This design was run with a modified .lib file in place of the original IHP SG13G2 PDK's. Gate delays, capacitances and power were changed (see the excerpt below), so these are not the results of the original IHP SG13G2. The PDK's .lef, .gds and wire RC files are unchanged.

[config.mk]
export PLATFORM = ihp-sg13g2
export DESIGN_NAME = multicycle_controller
export DESIGN_NICKNAME = d
export VERILOG_FILES = /design/src/rtl/multicycle_controller_pkg.sv /design/src/rtl/multicycle_controller_alu_decoder.sv /design/src/rtl/multicycle_controller.sv
export SDC_FILE = /design/constraint.sdc
export NUM_CORES = 1
export LEC_CHECK = 0
export ABC_AREA = 1
export BUFFER_PORTS_ARGS = -buffer_cell sg13g2_buf_4
export CAP_MARGIN = 20
export CORE_AREA = 20 20 118 121
export DETAILED_ROUTE_END_ITERATION = 6
export DIE_AREA = 0 0 138 141
export LIB_FILES = /design/modified/sg13g2_stdcell_typ_1p20V_25C.lib
export PLACE_DENSITY = 0.6
export SYNTH_ARGS = -nofsm -noshare
export SYNTH_HDL_FRONTEND = slang
export SYNTH_SLANG_ARGS = --single-unit
export TNS_END_PERCENT = 5
[constraint.sdc]
create_clock -name clk -period 2.6 [get_ports clk]
set_clock_uncertainty 0.1 [all_clocks]
set_input_delay 0.26 -clock clk [delete_from_list [all_inputs] [get_ports clk]]
set_output_delay 0.26 -clock clk [all_outputs]
set_load 0.02 [all_outputs]
[src/rtl/multicycle_controller_pkg.sv]
// Shared encodings for the multi-cycle MIPS-subset control FSM:
// opcode/funct constants, ALU operation codes and state encoding.
package multicycle_controller_pkg;

  localparam logic [5:0] OP_R    = 6'b000000;
  localparam logic [5:0] OP_ADDI = 6'b001000;
  localparam logic [5:0] OP_SLTI = 6'b001010;
  localparam logic [5:0] OP_LW   = 6'b100011;
  localparam logic [5:0] OP_SW   = 6'b101011;
  localparam logic [5:0] OP_BEQ  = 6'b000100;
  localparam logic [5:0] OP_J    = 6'b000010;
  localparam logic [5:0] OP_JAL  = 6'b000011;

  localparam logic [5:0] FN_ADD = 6'b100000;
  localparam logic [5:0] FN_SUB = 6'b100010;
  localparam logic [5:0] FN_AND = 6'b100100;
  localparam logic [5:0] FN_OR  = 6'b100101;
  localparam logic [5:0] FN_SLT = 6'b101010;
  localparam logic [5:0] FN_JR  = 6'b001000;

  localparam logic [2:0] ALU_AND = 3'b000;
  localparam logic [2:0] ALU_OR  = 3'b001;
  localparam logic [2:0] ALU_ADD = 3'b010;
  localparam logic [2:0] ALU_SUB = 3'b110;
  localparam logic [2:0] ALU_SLT = 3'b111;

  typedef enum logic [3:0] {
    S_FETCH   = 4'd0,
    S_DECODE  = 4'd1,
    S_EXEC_R  = 4'd2,
    S_WB_R    = 4'd3,
    S_EXEC_I  = 4'd4,
    S_WB_I    = 4'd5,
    S_MEM_ADR = 4'd6,
    S_MEM_RD  = 4'd7,
    S_WB_MEM  = 4'd8,
    S_MEM_WR  = 4'd9,
    S_BRANCH  = 4'd10,
    S_JUMP    = 4'd11,
    S_JAL     = 4'd12,
    S_JR      = 4'd13
  } state_t;

  typedef enum logic [1:0] {
    ALU_CLS_ADD   = 2'd0,
    ALU_CLS_SUB   = 2'd1,
    ALU_CLS_FUNCT = 2'd2,
    ALU_CLS_SLT   = 2'd3
  } alu_cls_t;

  // R-type funct codes that execute through EXEC_R/WB_R (jr is handled separately)
  function automatic logic funct_is_alu(input logic [5:0] f);
    return (f == FN_ADD) || (f == FN_SUB) || (f == FN_AND) ||
           (f == FN_OR)  || (f == FN_SLT);
  endfunction

endpackage

[src/rtl/multicycle_controller_alu_decoder.sv]
// Combinational ALU operation select from the FSM's state class and the
// instruction funct field.
module multicycle_controller_alu_decoder
  import multicycle_controller_pkg::*;
(
  input  alu_cls_t   alu_cls,
  input  logic [5:0] funct,
  output logic [2:0] alu_opc
);

  always_comb begin
    alu_opc = ALU_ADD;
    case (alu_cls)
      ALU_CLS_ADD: alu_opc = ALU_ADD;
      ALU_CLS_SUB: alu_opc = ALU_SUB;
      ALU_CLS_SLT: alu_opc = ALU_SLT;
      ALU_CLS_FUNCT: begin
        case (funct)
          FN_ADD:  alu_opc = ALU_ADD;
          FN_SUB:  alu_opc = ALU_SUB;
          FN_AND:  alu_opc = ALU_AND;
          FN_OR:   alu_opc = ALU_OR;
          FN_SLT:  alu_opc = ALU_SLT;
          default: alu_opc = ALU_ADD;
        endcase
      end
      default: alu_opc = ALU_ADD;
    endcase
  end

endmodule

[src/rtl/multicycle_controller.sv]
// Multi-cycle control FSM for the word-addressed MIPS-subset datapath.
// state     | meaning
// FETCH     | read instr at PC, PC+1; wait mem_ready
// DECODE    | dispatch on opcode/funct; illegal exits here
// EXEC_R    | R-type ALU op       WB_R   | write rd
// EXEC_I    | imm ALU op          WB_I   | write rt
// MEM_ADR   | base + imm          MEM_RD | load wait   WB_MEM | write rt
// MEM_WR    | store wait          BRANCH | beq compare
// JUMP/JAL  | PC = imm26 (+ r31 link)    JR | PC = RegA
module multicycle_controller
  import multicycle_controller_pkg::*;
#(
  parameter int CNT_W = 16
) (
  input  logic             clk,
  input  logic             init,
  input  logic [5:0]       opcode,
  input  logic [5:0]       funct,
  input  logic             zero,
  input  logic             mem_ready,
  output logic             pc_write,
  output logic             ir_write,
  output logic             iord,
  output logic             mem_read,
  output logic             mem_write,
  output logic             reg_dst,
  output logic             r31,
  output logic             reg_write,
  output logic             alu_src,
  output logic             mem_to_reg,
  output logic             write_pc_4,
  output logic             branch,
  output logic             adr_r31,
  output logic             jump,
  output logic [2:0]       ALU_opc,
  output logic             illegal,
  output logic [CNT_W-1:0] retired
);

  state_t   state, next_state;
  alu_cls_t alu_cls;
  logic     retire;

  always_ff @(posedge clk or posedge init) begin
    if (init) state <= S_FETCH;
    else      state <= next_state;
  end

  always_comb begin
    next_state = state;
    pc_write   = 1'b0;
    ir_write   = 1'b0;
    iord       = 1'b0;
    mem_read   = 1'b0;
    mem_write  = 1'b0;
    reg_dst    = 1'b0;
    r31        = 1'b0;
    reg_write  = 1'b0;
    alu_src    = 1'b0;
    mem_to_reg = 1'b0;
    write_pc_4 = 1'b0;
    branch     = 1'b0;
    adr_r31    = 1'b0;
    jump       = 1'b0;
    illegal    = 1'b0;
    alu_cls    = ALU_CLS_ADD;
    case (state)
      S_FETCH: begin
        mem_read = 1'b1;
        if (mem_ready) begin
          ir_write   = 1'b1;
          pc_write   = 1'b1;
          next_state = S_DECODE;
        end
      end
      S_DECODE: begin
        case (opcode)
          OP_R: begin
            if (funct == FN_JR)          next_state = S_JR;
            else if (funct_is_alu(funct)) next_state = S_EXEC_R;
            else begin
              illegal    = 1'b1;
              next_state = S_FETCH;
            end
          end
          OP_ADDI, OP_SLTI: next_state = S_EXEC_I;
          OP_LW, OP_SW:     next_state = S_MEM_ADR;
          OP_BEQ:           next_state = S_BRANCH;
          OP_J:             next_state = S_JUMP;
          OP_JAL:           next_state = S_JAL;
          default: begin
            illegal    = 1'b1;
            next_state = S_FETCH;
          end
        endcase
      end
      S_EXEC_R: begin
        alu_cls    = ALU_CLS_FUNCT;
        next_state = S_WB_R;
      end
      S_WB_R: begin
        alu_cls    = ALU_CLS_FUNCT;
        reg_dst    = 1'b1;
        reg_write  = 1'b1;
        next_state = S_FETCH;
      end
      S_EXEC_I: begin
        alu_src    = 1'b1;
        alu_cls    = (opcode == OP_SLTI) ? ALU_CLS_SLT : ALU_CLS_ADD;
        next_state = S_WB_I;
      end
      S_WB_I: begin
        alu_src    = 1'b1;
        alu_cls    = (opcode == OP_SLTI) ? ALU_CLS_SLT : ALU_CLS_ADD;
        reg_write  = 1'b1;
        next_state = S_FETCH;
      end
      S_MEM_ADR: begin
        alu_src    = 1'b1;
        next_state = (opcode == OP_SW) ? S_MEM_WR : S_MEM_RD;
      end
      S_MEM_RD: begin
        iord     = 1'b1;
        mem_read = 1'b1;
        if (mem_ready) next_state = S_WB_MEM;
      end
      S_WB_MEM: begin
        mem_to_reg = 1'b1;
        reg_write  = 1'b1;
        next_state = S_FETCH;
      end
      S_MEM_WR: begin
        iord      = 1'b1;
        mem_write = 1'b1;
        if (mem_ready) next_state = S_FETCH;
      end
      S_BRANCH: begin
        alu_cls    = ALU_CLS_SUB;
        branch     = 1'b1;
        pc_write   = zero;
        next_state = S_FETCH;
      end
      S_JUMP: begin
        jump       = 1'b1;
        pc_write   = 1'b1;
        next_state = S_FETCH;
      end
      S_JAL: begin
        jump       = 1'b1;
        pc_write   = 1'b1;
        r31        = 1'b1;
        write_pc_4 = 1'b1;
        reg_write  = 1'b1;
        next_state = S_FETCH;
      end
      S_JR: begin
        adr_r31    = 1'b1;
        pc_write   = 1'b1;
        next_state = S_FETCH;
      end
      default: next_state = S_FETCH;
    endcase
  end

  multicycle_controller_alu_decoder u_alu_decoder (
    .alu_cls (alu_cls),
    .funct   (funct),
    .alu_opc (ALU_opc)
  );

  // An instruction retires on its last cycle; fetch stalls and illegal exits do not count.
  assign retire = (next_state == S_FETCH) && (state != S_FETCH) && !illegal;

  always_ff @(posedge clk or posedge init) begin
    if (init)        retired <= '0;
    else if (retire) retired <= retired + CNT_W'(1);
  end

endmodule

[ihp-sg13g2_excerpts/config.mk]
# From ihp-sg13g2/config.mk (excerpt)
# A value set with ?= is a default, which the design's own settings replace.
export DONT_USE_CELLS += \
sg13g2_lgcp_1 \
sg13g2_sighold \
sg13g2_slgcp_1 \
sg13g2_dfrbp_2
export IO_PLACER_V ?= Metal2
export IO_PLACER_H ?= Metal3
export CORE_MARGIN ?= 17.5
export PLACE_DENSITY ?= 0.65
export MIN_ROUTING_LAYER    ?= Metal2
export MAX_ROUTING_LAYER    ?= Metal5
[ihp-sg13g2_excerpts/tech.lef]
# From ihp-sg13g2/lef/sg13g2_tech.lef (excerpt)
LAYER Metal1
  TYPE ROUTING ;
  DIRECTION HORIZONTAL ;
  PITCH 0.42 ;
  WIDTH 0.16 ;
END Metal1
LAYER Metal2
  TYPE ROUTING ;
  DIRECTION VERTICAL ;
  PITCH 0.48 ;
  WIDTH 0.20 ;
END Metal2
LAYER Metal3
  TYPE ROUTING ;
  DIRECTION HORIZONTAL ;
  PITCH 0.42 ;
  WIDTH 0.20 ;
END Metal3
LAYER Metal4
  TYPE ROUTING ;
  DIRECTION VERTICAL ;
  PITCH 0.48 ;
  WIDTH 0.20 ;
END Metal4
LAYER Metal5
  TYPE ROUTING ;
  DIRECTION HORIZONTAL ;
  PITCH 0.42 ;
  WIDTH 0.20 ;
END Metal5
# From ihp-sg13g2/lef/sg13g2_stdcell.lef (excerpt)
SITE CoreSite
  CLASS CORE ;
  SIZE 0.48 BY 3.78 ;
END CoreSite
[ihp-sg13g2_excerpts/setRC.tcl]
# From ihp-sg13g2/setRC.tcl (excerpt)
# Resistance in kohm and capacitance in pF, per um of wire. Final timing uses extracted values instead.
set_layer_rc -layer Metal2 -resistance 2.53519E-03 -capacitance 1.69121E-04
set_layer_rc -layer Metal3 -resistance 1.54329E-03 -capacitance 1.82832E-04
set_layer_rc -layer Metal4 -resistance 6.31424E-04 -capacitance 1.66454E-04
set_layer_rc -layer Metal5 -resistance 6.84051E-04 -capacitance 8.57431E-05
set_wire_rc -signal -resistance 2.07259E-03 -capacitance 1.73072E-04
set_wire_rc -clock -resistance 2.48603E-03 -capacitance 1.44812E-04
[ihp-sg13g2_excerpts/modified/cells.lib]
/* modified .lib (not the original values) */
/* An excerpt, not the whole library; the values are the modified ones that the flow read. Cells:
   for some kinds of gate, the type with the most total area after synthesis of the first run. It
   also covers part of the worst setup path after layout of the first run. Some of that path's arcs
   have their delay table, with only the index points near the path's slews and loads. Of an arc's
   conditions, only those that set its delay on the path are kept. The other tables are samples, cut
   to their first index points. Everything else is left out. */
/* /design/modified/sg13g2_stdcell_typ_1p20V_25C.lib (modified) */
library (sg13g2_stdcell_typ_1p20V_25C) {
  delay_model : table_lookup;
  capacitive_load_unit (1,pf);
  leakage_power_unit : "1pW";
  time_unit : "1ns";
  voltage_unit : "1V";
  nom_voltage : 1.2;
  power_lut_template (POWER_7x7ds1) {
    variable_1 : input_transition_time;
    variable_2 : total_output_net_capacitance;
  }
  lu_table_template (TIMING_DELAY_7x7ds1) {
    variable_1 : input_net_transition;
    variable_2 : total_output_net_capacitance;
  }
  power_lut_template (passive_POWER_7x1ds1) {
    variable_1 : input_transition_time;
  }
  cell (sg13g2_a21oi_1) {
    area : 9.072;
    cell_leakage_power : 207.203;
    pin (Y) {
      direction : "output";
      function : "!((A1*A2)+B1)";
      max_capacitance : 0.3;
      timing () {
        related_pin : "A1";
        timing_sense : negative_unate;
        timing_type : combinational;
        cell_rise (TIMING_DELAY_7x7ds1) {
          index_1 ("0.0186, 0.0966, 0.174");
          index_2 ("0.001, 0.0234, 0.039");
          values ( \
            "0.0694271, 0.26448, 0.397729", \
            "0.107519, 0.31252, 0.446396", \
            "0.12837, 0.352909, 0.488489" \
          );
        }
      }
    }
    pin (A1) {
      direction : "input";
      capacitance : 0.00437018;
      rise_capacitance : 0.00432958;
      fall_capacitance : 0.00441078;
    }
    pin (A2) {
      direction : "input";
      capacitance : 0.00442176;
      rise_capacitance : 0.00448894;
      fall_capacitance : 0.00435458;
    }
    pin (B1) {
      direction : "input";
      capacitance : 0.00417352;
      rise_capacitance : 0.00427576;
      fall_capacitance : 0.0040713;
    }
  }
  cell (sg13g2_and2_1) {
    area : 9.072;
    cell_leakage_power : 283.477;
    pin (X) {
      direction : "output";
      function : "(A*B)";
      max_capacitance : 0.3;
      timing () {
        related_pin : "B";
        timing_sense : positive_unate;
        timing_type : combinational;
        cell_rise (TIMING_DELAY_7x7ds1) {
          index_1 ("0.0966, 0.174, 0.3294");
          index_2 ("0.001, 0.0234, 0.039");
          values ( \
            "0.130281, 0.21941, 0.275277", \
            "0.157261, 0.247923, 0.303863", \
            "0.196178, 0.290071, 0.345911" \
          );
        }
      }
    }
    pin (A) {
      direction : "input";
      capacitance : 0.00350873;
      rise_capacitance : 0.00351123;
      fall_capacitance : 0.00350622;
    }
    pin (B) {
      direction : "input";
      capacitance : 0.00349985;
      rise_capacitance : 0.00357351;
      fall_capacitance : 0.00342618;
    }
  }
  cell (sg13g2_buf_8) {
    area : 23.5872;
    cell_leakage_power : 1246.84;
    pin (X) {
      direction : "output";
      function : "A";
      max_capacitance : 2.4;
      timing () {
        related_pin : "A";
        timing_sense : positive_unate;
        timing_type : combinational;
        cell_rise (TIMING_DELAY_7x7ds1) {
          index_1 ("0.174, 0.3294");
          index_2 ("0.001, 0.1872, 0.312");
          values ( \
            "0.169135, 0.277786, 0.340168", \
            "0.219997, 0.33503, 0.396908" \
          );
        }
      }
    }
    pin (A) {
      direction : "input";
      capacitance : 0.0113925;
      rise_capacitance : 0.0115828;
      fall_capacitance : 0.0112022;
    }
  }
  cell (sg13g2_dfrbpq_1) {
    area : 48.9888;
    cell_leakage_power : 1010.82;
    pin (Q) {
      direction : "output";
      function : "IQ";
      max_capacitance : 0.3;
    }
    pin (CLK) {
      direction : "input";
      capacitance : 0.00365598;
      rise_capacitance : 0.00391954;
      fall_capacitance : 0.00334848;
      internal_power () {
        rise_power (passive_POWER_7x1ds1) {
          index_1 ("0.0186, 0.0966");
          values ( \
            "0.0079537, 0.00767556" \
          );
        }
      }
    }
    pin (D) {
      direction : "input";
      capacitance : 0.0018739;
      rise_capacitance : 0.00186058;
      fall_capacitance : 0.00188723;
    }
    pin (RESET_B) {
      direction : "input";
      capacitance : 0.00671439;
      rise_capacitance : 0.0067275;
      fall_capacitance : 0.00670346;
    }
    ff (IQ,IQN) {
      clear : "RESET_B'";
      clocked_on : "CLK";
      next_state : "D";
    }
  }
  cell (sg13g2_dfrbpq_2) {
    area : 50.8032;
    pin (Q) {
      direction : "output";
      function : "IQ";
      max_capacitance : 0.6;
      timing () {
        related_pin : "CLK";
        timing_sense : non_unate;
        timing_type : rising_edge;
        cell_fall (TIMING_DELAY_7x7ds1) {
          index_1 ("0.0186, 0.0966");
          index_2 ("0.001, 0.0468");
          values ( \
            "0.206827, 0.28417", \
            "0.253423, 0.330676" \
          );
        }
      }
    }
    pin (CLK) {
      direction : "input";
      capacitance : 0.00366836;
      rise_capacitance : 0.00393237;
      fall_capacitance : 0.00336034;
    }
    pin (D) {
      direction : "input";
      capacitance : 0.00187873;
      rise_capacitance : 0.0018656;
      fall_capacitance : 0.00189188;
    }
    pin (RESET_B) {
      direction : "input";
      capacitance : 0.00677255;
      rise_capacitance : 0.00678623;
      fall_capacitance : 0.00676116;
    }
    ff (IQ,IQN) {
      clear : "RESET_B'";
      clocked_on : "CLK";
      next_state : "D";
    }
  }
  cell (sg13g2_inv_1) {
    area : 5.4432;
    cell_leakage_power : 91.3546;
    pin (Y) {
      direction : "output";
      function : "!(A)";
      max_capacitance : 0.3;
      timing () {
        related_pin : "A";
        timing_sense : negative_unate;
        timing_type : combinational;
        cell_rise (TIMING_DELAY_7x7ds1) {
          index_1 ("0.0186, 0.0966");
          index_2 ("0.001, 0.0234");
          values ( \
            "0.0232381, 0.0959335", \
            "0.0450117, 0.143938" \
          );
        }
      }
      internal_power () {
        related_pin : "A";
        rise_power (POWER_7x7ds1) {
          index_1 ("0.0186, 0.0966, 0.174");
          index_2 ("0.001, 0.0234, 0.039");
          values ( \
            "0.00115396, 0.00148392, 0.00147939", \
            "0.00115362, 0.00130025, 0.00135851", \
            "0.00129306, 0.00125791, 0.00129311" \
          );
        }
      }
    }
    pin (A) {
      direction : "input";
      capacitance : 0.00369901;
      rise_capacitance : 0.00376577;
      fall_capacitance : 0.00363227;
    }
  }
  cell (sg13g2_nand2_1) {
    area : 7.2576;
    cell_leakage_power : 90.1826;
    pin (Y) {
      direction : "output";
      function : "!(A*B)";
      max_capacitance : 0.3;
    }
    pin (A) {
      direction : "input";
      capacitance : 0.00354969;
      rise_capacitance : 0.003601;
      fall_capacitance : 0.00349839;
    }
    pin (B) {
      direction : "input";
      capacitance : 0.00366309;
      rise_capacitance : 0.00380812;
      fall_capacitance : 0.00351805;
    }
  }
  cell (sg13g2_nand2_2) {
    area : 10.8864;
    pin (Y) {
      direction : "output";
      function : "!(A*B)";
      max_capacitance : 0.6;
      timing () {
        related_pin : "B";
        timing_sense : negative_unate;
        timing_type : combinational;
        cell_fall (TIMING_DELAY_7x7ds1) {
          index_1 ("0.0186, 0.0966, 0.174");
          index_2 ("0.001, 0.0468");
          values ( \
            "0.062384, 0.247724", \
            "0.106681, 0.316485", \
            "0.131551, 0.375168" \
          );
        }
      }
    }
    pin (A) {
      direction : "input";
      capacitance : 0.00687769;
      rise_capacitance : 0.00699159;
      fall_capacitance : 0.00676381;
    }
    pin (B) {
      direction : "input";
      capacitance : 0.00702715;
      rise_capacitance : 0.00732134;
      fall_capacitance : 0.00673296;
    }
  }
  cell (sg13g2_nor2_1) {
    area : 7.2576;
    cell_leakage_power : 194.041;
    pin (Y) {
      direction : "output";
      function : "!(A+B)";
      max_capacitance : 0.3;
      internal_power () {
        related_pin : "B";
        rise_power (POWER_7x7ds1) {
          index_1 ("0.0186, 0.0966, 0.174");
          index_2 ("0.001, 0.0234");
          values ( \
            "0.00120234, 0.00142722", \
            "0.00115744, 0.00129088", \
            "0.00124038, 0.00127898" \
          );
        }
      }
    }
    pin (A) {
      direction : "input";
      capacitance : 0.00349678;
      rise_capacitance : 0.00346401;
      fall_capacitance : 0.00352956;
    }
    pin (B) {
      direction : "input";
      capacitance : 0.00335692;
      rise_capacitance : 0.00344169;
      fall_capacitance : 0.00327214;
    }
  }
  cell (sg13g2_nor3_1) {
    area : 9.072;
    pin (Y) {
      direction : "output";
      function : "!(A+B+C)";
      max_capacitance : 0.3;
      timing () {
        related_pin : "A";
        timing_sense : negative_unate;
        timing_type : combinational;
        cell_rise (TIMING_DELAY_7x7ds1) {
          index_1 ("0.0186, 0.0966");
          index_2 ("0.001, 0.0234, 0.039");
          values ( \
            "0.105938, 0.380331, 0.568756", \
            "0.141229, 0.418118, 0.607134" \
          );
        }
      }
    }
    pin (A) {
      direction : "input";
      capacitance : 0.00346263;
      rise_capacitance : 0.00341565;
      fall_capacitance : 0.00350959;
    }
    pin (B) {
      direction : "input";
      capacitance : 0.0034756;
      rise_capacitance : 0.00346455;
      fall_capacitance : 0.00348666;
    }
    pin (C) {
      direction : "input";
      capacitance : 0.00333357;
      rise_capacitance : 0.00342261;
      fall_capacitance : 0.00324454;
    }
  }
  cell (sg13g2_o21ai_1) {
    area : 9.072;
    cell_leakage_power : 165.898;
    pin (Y) {
      direction : "output";
      function : "!((A1+A2)*B1)";
      max_capacitance : 0.3;
      timing () {
        related_pin : "A1";
        timing_sense : negative_unate;
        timing_type : combinational;
        cell_rise (TIMING_DELAY_7x7ds1) {
          index_1 ("0.0186, 0.0966");
          index_2 ("0.001, 0.0234");
          values ( \
            "0.114967, 0.384638", \
            "0.163999, 0.440375" \
          );
        }
      }
    }
    pin (A1) {
      direction : "input";
      capacitance : 0.00448416;
      rise_capacitance : 0.00460736;
      fall_capacitance : 0.00436096;
    }
    pin (A2) {
      direction : "input";
      capacitance : 0.004443;
      rise_capacitance : 0.00469163;
      fall_capacitance : 0.00419437;
    }
    pin (B1) {
      direction : "input";
      capacitance : 0.00426881;
      rise_capacitance : 0.00438849;
      fall_capacitance : 0.00414912;
    }
  }
  cell (sg13g2_xnor2_1) {
    area : 14.5152;
    cell_leakage_power : 356.424;
    pin (Y) {
      direction : "output";
      function : "!(A^B)";
      max_capacitance : 0.3;
    }
    pin (A) {
      direction : "input";
      capacitance : 0.00590288;
      rise_capacitance : 0.00593773;
      fall_capacitance : 0.00586803;
    }
    pin (B) {
      direction : "input";
      capacitance : 0.00534273;
      rise_capacitance : 0.00536509;
      fall_capacitance : 0.00532036;
    }
  }
  cell (sg13g2_xor2_1) {
    area : 14.5152;
    pin (X) {
      direction : "output";
      function : "(A^B)";
      max_capacitance : 0.3;
      timing () {
        related_pin : "B";
        timing_sense : positive_unate;
        timing_type : combinational;
        when : "!A";
        cell_fall (TIMING_DELAY_7x7ds1) {
          index_1 ("0.0966, 0.174");
          index_2 ("0.001, 0.0234");
          values ( \
            "0.112178, 0.174534", \
            "0.133433, 0.197358" \
          );
        }
      }
    }
    pin (A) {
      direction : "input";
      capacitance : 0.00603253;
      rise_capacitance : 0.00610433;
      fall_capacitance : 0.00596072;
    }
    pin (B) {
      direction : "input";
      capacitance : 0.00539239;
      rise_capacitance : 0.00547761;
      fall_capacitance : 0.00530717;
    }
  }
}
# results with the modified .lib
Cells and area after synthesis of the first run, for the excerpt's cell types
Cells by type
  dfrbpq_1: count 20, area of all instances 979.8 um^2
  nor2_1: count 48, area of all instances 348.4 um^2
  inv_1: count 58, area of all instances 315.7 um^2
  xnor2_1: count 14, area of all instances 203.2 um^2
  nand2_1: count 23, area of all instances 166.9 um^2
  nor3_1: count 13, area of all instances 117.9 um^2
  a21oi_1: count 12, area of all instances 108.9 um^2
  nand2_2: count 10, area of all instances 108.9 um^2
  xor2_1: count 2, area of all instances 29.0 um^2
  buf_8: count 1, area of all instances 23.6 um^2
  and2_1: count 2, area of all instances 18.1 um^2
  o21ai_1: count 1, area of all instances 9.1 um^2
  types not in the excerpt (12): count 35, area of all instances 386.5 um^2
  total: count 239, area of all instances 2815.9 um^2

Worst setup path after layout of the first run, arc by arc
Extracted parasitics: loads include the wires, and delays are computed at the effective capacitance, not at the whole load.
Start of the path
  kind: register to register
  clock arrival at the launching flip-flop: 0.2942 ns
Arcs
  dfrbpq_2: pins CLK->Q, edge in and out rise->fall, wire delay to the input 0.0000 ns, input transition 0.0590 ns, fanout 4, load capacitance 0.0211 pF, cell delay 0.2648 ns
  inv_1: pins A->Y, edge in and out fall->rise, wire delay to the input 0.0002 ns, input transition 0.0556 ns, fanout 3, load capacitance 0.0122 pF, cell delay 0.0762 ns
  nor2_1: pins B->Y, edge in and out rise->fall, wire delay to the input 0.0000 ns, input transition 0.0701 ns, fanout 2, load capacitance 0.0123 pF, cell delay 0.0972 ns
  inv_1: pins A->Y, edge in and out fall->rise, wire delay to the input 0.0001 ns, input transition 0.0794 ns, fanout 3, load capacitance 0.0168 pF, cell delay 0.1057 ns
  nor2_2: pins B->Y, edge in and out rise->fall, wire delay to the input 0.0001 ns, input transition 0.0956 ns, fanout 2, load capacitance 0.0133 pF, cell delay 0.0895 ns
  nor3_1: pins A->Y, edge in and out fall->rise, wire delay to the input 0.0001 ns, input transition 0.0668 ns, fanout 1, load capacitance 0.0083 pF, cell delay 0.2175 ns
  nand2_2: pins A->Y, edge in and out rise->fall, wire delay to the input 0.0001 ns, input transition 0.1972 ns, fanout 2, load capacitance 0.0112 pF, cell delay 0.1796 ns
  nor3_2: pins C->Y, edge in and out fall->rise, wire delay to the input 0.0001 ns, input transition 0.1322 ns, fanout 1, load capacitance 0.0055 pF, cell delay 0.1350 ns
  and2_1: pins B->X, edge in and out rise->rise, wire delay to the input 0.0001 ns, input transition 0.1196 ns, fanout 1, load capacitance 0.0098 pF, cell delay 0.1733 ns
  nand2_2: pins B->Y, edge in and out rise->fall, wire delay to the input 0.0001 ns, input transition 0.0676 ns, fanout 2, load capacitance 0.0122 pF, cell delay 0.1394 ns
  nor2_2: pins A->Y, edge in and out fall->rise, wire delay to the input 0.0001 ns, input transition 0.1050 ns, fanout 3, load capacitance 0.0312 pF, cell delay 0.2244 ns
  buf_8: pins A->X, edge in and out rise->rise, wire delay to the input 0.0003 ns, input transition 0.2004 ns, fanout 8, load capacitance 0.0517 pF, cell delay 0.2074 ns
  nand2_1: pins A->Y, edge in and out rise->fall, wire delay to the input 0.0006 ns, input transition 0.0640 ns, fanout 1, load capacitance 0.0066 pF, cell delay 0.1292 ns
  xor2_1: pins B->X, edge in and out fall->fall, wire delay to the input 0.0001 ns, input transition 0.1107 ns, fanout 1, load capacitance 0.0053 pF, cell delay 0.1280 ns
  inv_1: pins A->Y, edge in and out fall->rise, wire delay to the input 0.0000 ns, input transition 0.0647 ns, fanout 1, load capacitance 0.0027 pF, cell delay 0.0430 ns
End of the path
  data arrival time: 2.5062 ns
  required time: 2.6670 ns
  slack: 0.1607 ns

# results with the modified .lib
==> results of run 1 <==
-- layout by cell type (no fill, tap or decap), drive strengths merged --
cell type	Yosys	layout
dfrbpq	20	20
a21oi	12	12
nor2	56	56
nor2b	12	12
o21ai	1	1
nor3	16	16
buf	2	69
inv	60	60
nand4	1	1
nand3b	2	2
nand3	2	2
xnor2	14	14
nand2	33	33
a221oi	1	1
nor4	3	3
xor2	2	2
and2	2	2
-- worst max-delay path: cells and delay by family, from the launching register on --
family                    cells  cell delay [ns]
xor gates and xnor gates      1             0.13
and+or+nand+nor               9             1.38
buffers and inverters         4             0.44
DFF                           1             0.26
-- cells in the mapped netlist, types with 2 or more instances --
cell       n  area, um^2
nand3b_1   2        25.4
nor2b_1   10        90.7
nor3_1    13         118
xnor2_1   14         203
nor2_2     8        87.1
nand2_1   23         167
a21oi_1   12         109
nor2_1    48         348
nor2b_2    2        25.4
xor2_1     2        29.0
nand2_2   10         109
inv_2      2        14.5
nor4_1     2        21.8
nand3_1    2        18.1
and2_1     2        18.1
inv_1     58         316
dfrbpq_1  20         980
nor3_2     3        49.0
-- cells by family (layout without fill, tap and decap cells) --
family | after synthesis | count (layout) | share of synthesized area, %
DFF | 20 | 20 | 34.8
xor gates and xnor gates | 16 | 16 | 8.25
buffers and inverters | 62 | 129 | 12.8
and+or+nand+nor | 127 | 127 | 39.4
AOI/OAI and AO/OA | 14 | 14 | 4.70
-- metrics by stage --
stage	utilization (%)	area, um^2	power [W]
finish	39.4	3770	0.00111
global route	39.4	3770	0.00119
CTS	38.6	3700	0.00109
detailed placement	37.8	3620	0.000940
global placement	37.8	3620	0.000937
floorplan	-	2820	0.000717
-- metal layers --
| metal | share of wire (%) | GRT usage, % | routed length, um | up-vias |
|---|---|---|---|---|
| Metal1 | - | - | - | 860 |
| Metal2 | 55 | 10.9 | 3170 | 638 |
| Metal3 | 44 | 6.71 | 2510 | 19 |
| Metal4 | 0.70 | 0 | 40 | 0 |
| Metal5 | 0 | 0 | 0 | - |
-- power groups by stage --
stage / Clock, W / Combinational [W] / Sequential (W)
2_1_floorplan: 0 / 0.000287 / 0.000430
5_1_grt: 0.000168 / 0.000615 / 0.000408
3_5_place_dp: 0 / 0.000535 / 0.000405
3_3_place_gp: 0 / 0.000533 / 0.000404
6_report: 0.000150 / 0.000558 / 0.000403
4_1_cts: 0.000154 / 0.000539 / 0.000399
-- sequential cells by signal (all words and copies together) (netlist names) --
register and count:
retired 16, state 4
-- worst max path at each step --
stage,from,endpoint,cells after the start
3_5_place_dp,opcode[4],retired[3],15
6_report,state[2],retired[6],14
4_1_cts,state[0],retired[3],14
3_3_place_gp,opcode[4],retired[3],15
5_1_grt,state[2],retired[6],15
2_1_floorplan,state[0],retired[12],13
-- final cells by class --
cell class | count | share of cell area, %
Multi-Input combinational cell | 157 | 40.5
Sequential cell | 20 | 26.2
Timing Repair Buffer | 64 | 22.6
Inverter | 60 | 8.76
Clock buffer | 5 | 1.92
==> metrics.txt, run 1 <==
WHS ~0.22 ns; setup bufs post-CTS 0; register bit total from synthesis 20; Clk pwr share 13.5%; overall routed net length between 5000 and 6000 um; Worst R2R Path Depth 14; RR Endpoint retired[6]; critical path class reg -> reg; syn nets 255; die height approximately 140 um; Slew headroom 83.8%; Worst setup SP type register; H-tree depth 2; vias post-DR 1,517; Worst path slowest cell dfrbpq_2; Residual DRC 0; # Taps 0; sequential share of power 36.3%; Worst Tran Pin Value between 0.4 and 0.5 ns; CP arrival ~2.5 ns; Worst-path clk slew about 0.070 ns; Multi-input gate area 1530 um^2; placer congestion estimate about 0.53; Avg Synthesized Cell Area ~12 um^2; hpwl dp slightly below 5000 um; post-route setup slack between 0.15 and 0.2 ns; leakage power approximately 640 nW; max-capacitance violation count 0; Cell Chain, Critical Path inv_1 -> nor2_1 -> inv_1 -> nor2_2 -> nor3_1 -> nand2_2 -> nor3_2 -> and2_1 -> nand2_2 -> nor2_2 -> buf_8 -> nand2_1 -> xor2_1 -> inv_1; Tcrit/Tclk final around 94%; Iter 0 DRT Violations 41; Most used DFF post-synth dfrbpq_1; Power per Cell Area 295 nW/um^2; Nets about 320; Setup crit end kind register; R2R Setup Slk 0.16 ns; largest net degree at the start of global routing 9; CP max stage delay around 0.26 ns; Cells after Synth 239; crit path max fanout 8; Sink Count 20; initial antenna violation count 0; share of layout cells above drive strength 1 around a third; port bufs between 40 and 50; cell area after synthesis between 2000 and 3000 um^2; Tmin final roughly 2.4 ns; CTS Hold Bufs 0; vias per cell around 5.0; Non-Filler Instances between 300 and 400; pre-CTS setup slack approximately 0.073 ns; DR WL/cell about 19 um; Sw Share about 41%; core area ~9600 um^2; combinational fraction of design power approximately 50%; Syn-to-layout area delta 33.9%; CTS tree done; worst flop-to-flop path startpoint state[2]; sequential fraction of the synthesis area a little over a third; grt ovf 0; CTS max path bufs 2; vias in the first global route roughly 1,600; register area between 900 and 1000 um^2; cell mode on critical path inv_1; chip width 138 um; Synth cell types 24; wire length of the first global-routing pass 9320 um; root buffer cell buf_4; Req. time, crit path roughly 2.7 ns; post_cts resized 0; std cell rows 26; Antenna Cells 0; Peak VDD IR between 8 and 9 mV; Finish-stage setup viols 0; max-fanout violation count 0; Fillers between 600 and 700; setup_tns 0 ns; Yosys warnings 1; Final Max Tran Viols 0; unrepaired setup endpoints after global routing true; Placed Cells 301; die area slightly below 20,000 um^2; TritonCTS Buffers 5; # IOs 50; Int Power roughly 0.00065 W; Hold Fails Final Rpt 0; outcome complete, no violations; Clock Latency Late Sink 0.30 ns; sw power approximately 0.00046 W; ANT nets after route 0; GRT Total Usage about 4.3%; first-pass iteration count of the detailed router 4; Max Clock Freq about 410 MHz; Starting Density between 20 and 30%; Worst Hold Class in -> async
(Power assumes the default switching activity.)
==> run 2, diff against run 1 <==
- SYNTH_HIERARCHICAL: default -> 1
# results with the modified .lib
==> run 2 against run 1 <==
  * Sequential share of layout area grew 0.28 points
  * First-iteration DRC count grew 2.4%
  * Routed wire length grew 0.73%
  * Clock power shrank 4%
  * Die area is the same
  * Via count shrank 3.7%
  * Flip-flop and latch count is the same
  * Core utilization shrank 0.49 points
  * Global-route usage grew 0.057 points
==> metrics.txt, run 2 <==
outcome complete, no violations; Slew headroom 84.9%; CTS Hold Bufs 0; biggest regs retired x16, state x4; share of layout cells above drive strength 1 roughly 33%; TritonCTS Buffers 5; Worst-path clk slew approximately 0.060 ns; Largest Register retired; leakage power 657 nW; Fillers 630; Clock Latency Late Sink between 0.2 and 0.3 ns; crit path max fanout 5; vias in the first global route approximately 1,600; Worst R2R Path Depth 10; root buffer cell buf_4; Starting Density between 20% and 30%; cell area after synthesis between 2000 and 3000 um^2; post-route setup slack 0.128 ns; core area between 9000 and 10,000 um^2; Iter 0 DRT Violations between 40 and 50; Clk pwr share 14.0%; placer congestion estimate 0.539; largest net degree at the start of global routing 9; Peak VDD IR roughly 4.4 mV; Yosys warnings 4; critical path class reg -> out; GRT Total Usage between 4 and 5%; Most used DFF post-synth dfrbpq_1; # Taps 0; DR WL/cell 19.1 um; max-fanout violation count 0; CP arrival 2.11 ns; combinational fraction of design power 43.9%; Max Clock Freq approximately 400 MHz; Finish-stage setup viols 0; hold worst-path end retired[13]; Worst Hold Class reg -> reg; WHS around 0.29 ns; pre-CTS setup slack ~0.012 ns; Int Power about 0.00063 W; Residual DRC 0; overall routed net length roughly 5800 um; Antenna Cells 0; Post-synth top cells 50 x inv_1, 48 x nor2_1, 20 x dfrbpq_1; vias per cell roughly 4.8; H-tree depth 2; Final Max Tran Viols 0; sequential share of power a little over two fifths; hold path startpoint retired[13]; port bufs a little under 50; CTS max path bufs 2; Tmin final approximately 2.5 ns; first-pass iteration count of the detailed router 4; cell taking the most area after synthesis dfrbpq_1; # IOs 50; cell with the most instances after synthesis inv_1; die height ~140 um; std cell rows 26; syn nets roughly 250; Setup crit end kind output port; Hold Fails Final Rpt 0; Nets 320; sw power 0.000408 W; Req. time, crit path 2.24 ns; unrepaired setup endpoints after global routing true; Syn-to-layout area delta 32.2%; RR Endpoint retired[14]; Synth cell types 24; Worst setup SP type register; Tcrit/Tclk final a little over nine tenths; vias post-DR ~1,500; ranking of synthesized cells by area dfrbpq_1 35%, nor2_1 12%, inv_1 9.7%; CTS tree done; max reg flops 16; die area 19,500 um^2; grt ovf 0; initial antenna violation count 0; Cells after Synth 235; commonest cells after routing, fill and taps aside 54 x buf_4, 49 x inv_1, 46 x nor2_1; hpwl dp a little under 5000 um; worst flop-to-flop path startpoint retired[1]; Sink Count 20; commonest non-fill, non-tap cell in the layout buf_4; sequential fraction of the synthesis area 34.8%; wire length of the first global-routing pass between 9000 and 10,000 um; R2R Setup Slk ~0.14 ns; Overall Power 0.00103 W; register bit total from synthesis 20; Sw Share 39.5%; Avg Synthesized Cell Area 12.0 um^2; Worst Tran Pin Value about 0.38 ns; Power per Cell Area 278 nW/um^2; Yosys top cell area share a little over a third; chip width between 100 and 150 um; WHS Path Cells 1; ANT nets after route 0; max-capacitance violation count 0
## run 2: cell families (layout without fill, tap and decap cells)
family	after synthesis	in the layout	synth area share, %
AO/OA/AOI/OAI	8	8	2.58
XOR/XNOR	15	15	7.73
AND/OR/NAND/NOR	136	136	43.6
flip-flops	20	20	34.8
buffers and inverters	56	123	11.3
## run 2: how the worst max path moves through the flow
stage                           from     endpoint  slack [ns]  cells past startpoint
after floorplan           retired[0]  retired[14]        0.25                     10
after global placement     opcode[3]  retired[11]      0.0005                     12
after detailed placement   opcode[3]  retired[11]        0.01                     12
after CTS                   state[1]  retired[11]       0.007                     14
after global routing      retired[1]  retired[14]       -0.12                     10
final                       state[2]   ALU_opc[0]        0.13                     13
## run 2: area by class of cell
cell class,count,area [um^2],area share [%]
clock buffers,5,72.6,1.95
inverters,55,314,8.43
repair buffers,63,813,21.8
multi-input cells,159,1540,41.3
flip-flops and latches,20,985,26.5
## run 2: power by group through the flow
stage	clock [W]	combinational (W)	sequential, W
after detailed placement	0	0.000448	0.000440
after floorplan	0	0.000200	0.000474
after global placement	0	0.000442	0.000441
after CTS	0.000148	0.000451	0.000436
final	0.000144	0.000454	0.000436
after global routing	0.000158	0.000501	0.000444
## run 2: per-stage QoR
stage          util, %  std cells  setup TNS (ns)  area [um^2]
6_report          38.9        302               0         3720
5_1_grt           38.9        302          -0.563         3720
4_1_cts           38.2        297               0         3660
3_5_place_dp      37.4        291               0         3580
3_3_place_gp      37.4        291               0         3580
2_1_floorplan        -        235               0         2820
## run 2: what timing repair did
item                                   4_1_cts  5_1_grt
gates resized for setup                      1        8
endpoints found under the hold margin        0        0
setup endpoints to repair                    1       18
pin swaps                                    1        6
setup buffers                                1        5
## run 2: critical path: stages, from the launching register on
cell	delay, ns
dfrbpq_1	0.27
inv_2	0.07
nor2_2	0.11
inv_2	0.09
nor4_1	0.29
a21oi_1	0.13
inv_1	0.14
inv_4	0.05
nor2_2	0.09
nand2_1	0.13
nor2_1	0.10
nor2b_1	0.07
nand2_1	0.09
buf_4	0.19
## run 2: routing by layer
layer | wire (um) | global-route usage (%)
Metal2 | 3390 | 11.3
Metal3 | 2360 | 6.60
Metal4 | 8 | 0
Metal5 | 0 | 0
==> run 3, diff against run 2 <==
--- a/config.mk
+++ b/config.mk
@@ -14,4 +14,5 @@
 export LIB_FILES = /design/modified/sg13g2_stdcell_typ_1p20V_25C.lib
 export PLACE_DENSITY = 0.6
+export RECOVER_POWER = 50
 export SYNTH_ARGS = -nofsm -noshare
 export SYNTH_HDL_FRONTEND = slang
==> constraint.sdc (replaced) <==
create_clock -name clk -period 2.6 [get_ports clk]
set_clock_uncertainty 0.1 [all_clocks]
set_input_delay 0.13 -clock clk [delete_from_list [all_inputs] [get_ports clk]]
set_output_delay 0.13 -clock clk [all_outputs]
set_load 0.02 [all_outputs]
# results with the modified .lib
==> run 3 against run 2 <==
  * Critical path depth down 3
  * Largest power group is now registers
  * Final area is 3.3% lower
  * Count of clock-buffer cells in the layout unchanged
  * Register-to-register slack got worse by 0.06 ns
  * Cell count decreased by 0.99%
  * Setup slack worse by 0.045 ns
  * Sequential share of layout area rose by 0.89 points
  * Die area unchanged
  * Worst hold slack got worse by 0.040 ns
  * Clock power hardly changed
  * Critical path type is now reg -> reg
  * Critical endpoint is now retired[14]
  * Power fell by 4.4%
==> metrics.txt, run 3 (synthesized netlist as in run 2, its figures left out) <==
outcome complete, no violations; setup_tns 0 ns; wire length of the first global-routing pass 9040 um; CP bufs+invs 0; Largest Register retired; Slew headroom a little under nine tenths; max-capacitance violation count 0; commonest non-fill, non-tap cell in the layout inv_1; Req. time, crit path around 2.6 ns; CP arrival around 2.6 ns; Tmin final between 2 and 3 ns; Setup crit end kind register; core area roughly 9600 um^2; placer congestion estimate 0.539; cell mode on critical path nand2_2; Clock Latency Late Sink roughly 0.30 ns; Worst Tran Pin Value around 0.37 ns; Starting Density approximately 29%; Iter 0 DRT Violations 79; die height ~140 um; leakage power roughly 660 nW; Worst path slowest cell dfrbpq_1; std cell rows 26; first-pass iteration count of the detailed router 4; TritonCTS Buffers 5; share of layout cells above drive strength 1 ~27%; CTS Hold Bufs 0; Peak VDD IR 1.56 mV; ANT nets after route 0; Residual DRC 0; Max Clock Freq ~400 MHz; chip width around 140 um; Antenna Cells 0; Finished Cell Area around 3600 um^2; CP top delay family simple AND/OR/NAND/NOR gates; CTS max path bufs 2; CP max stage delay roughly 0.32 ns; Power per Cell Area around 270 nW/um^2; die area 19,500 um^2; Worst-path clk slew ~0.060 ns; WHS between 0.2 and 0.3 ns; Post-Place Cell Area about 3600 um^2; root buffer cell buf_4; Sink Count 20; GRT Total Usage 4.12%; max reg flops 16; max-fanout violation count 0; largest net degree at the start of global routing 9; Core Util, Final a little under two fifths; vias in the first global route roughly 1,500; R2R Setup Slk about 0.082 ns; Hold Fails Final Rpt 0; Overall Power 0.000989 W; initial antenna violation count 0; vias per cell approximately 4.8; vias post-DR 1,444; # IOs 50; unrepaired setup endpoints after global routing true; critical path class reg -> reg; CTS tree done; overall routed net length 5700 um; # Taps 0; Nets about 320; DR WL/cell approximately 19 um; Cell Chain, Critical Path nand2_2 -> nor2_1 -> nand2_2 -> nor4_2 -> nand2_2 -> nor3_2 -> nand2_2 -> nand2b_1 -> nor2_1 -> xnor2_1; Syn-to-layout area delta 27.9%; biggest regs retired x16, state x4; grt ovf 0; H-tree depth 2; Worst setup SP type register; port bufs 49; hpwl dp slightly below 5000 um; crit path max fanout 4; Worst Hold Class in -> reg; Fillers between 600 and 700; Tcrit/Tclk final a little over nine tenths; Final Max Tran Viols 0; Finish-stage setup viols 0; commonest cells after routing, fill and taps aside 50 x inv_1, 48 x nor2_1, 41 x buf_4
[run 3: changes by cell type in the layout (fill, tap and decap cells not counted), moves of 2 or more]
cell    delta
buf_1      +9
buf_4     -13
nor2_1     +2
nor2_2     -2
[run 3: area by class of cell]
type / count / area [um^2] / share of cell area (%)
multi-input cells: 159 / 1530 / 42.4
flip-flops and latches: 20 / 985 / 27.4
repair buffers: 60 / 704 / 19.5
inverters: 55 / 312 / 8.67
clock buffers: 5 / 72.6 / 2.02
[run 3: tightest hold or removal path: stages]
cell and delay, ns:
buf_4 0.10, a21oi_1 0.11, nor2_1 0.07, inv_1 0.04
nor2_1 0.07, inv_1 0.04
[run 3: stage by stage]
stage                     std cells  setup slack, ns
after floorplan                 235            0.252
after global placement          290           0.0119
after detailed placement        290           0.0220
after CTS                       296           0.0130
after global routing            299          -0.0769
final                           299           0.0823
[run 3: report_power, final]
group / internal, W / switching, W
clock: 0.0000671 / 0.0000779
combinational: 0.000142 / 0.000270
sequential: 0.000380 / 0.0000516
total: 0.000589 / 0.000399
[run 3: metal layers]
layer	GRT usage, %	share of wire (%)	vias to the layer above	routed length [um]
Metal4	0	0	0	0
Metal3	6.04	40	0	2290
Metal2	11.1	60	602	3410
Metal5	0	0	-	0
Metal1	-	-	842	-
[run 3: final timing paths]
check,cells past startpoint,start,endpoint
setup / recovery,10,retired[1],retired[14]
hold / removal,6,mem_ready,state[3]
setup reg to reg,10,retired[1],retired[14]
hold reg to reg,1,retired[13],retired[13]
max in group asynchronous,3,init,state[0]
min in group asynchronous,2,init,retired[9]
[run 3: repair_timing]
item,in CTS,in global routing
cloned,0,0
setup buffers,1,3
gates resized for setup,0,5
pin swaps,1,5
hold endpoints to repair,0,0
setup endpoints to repair,1,14
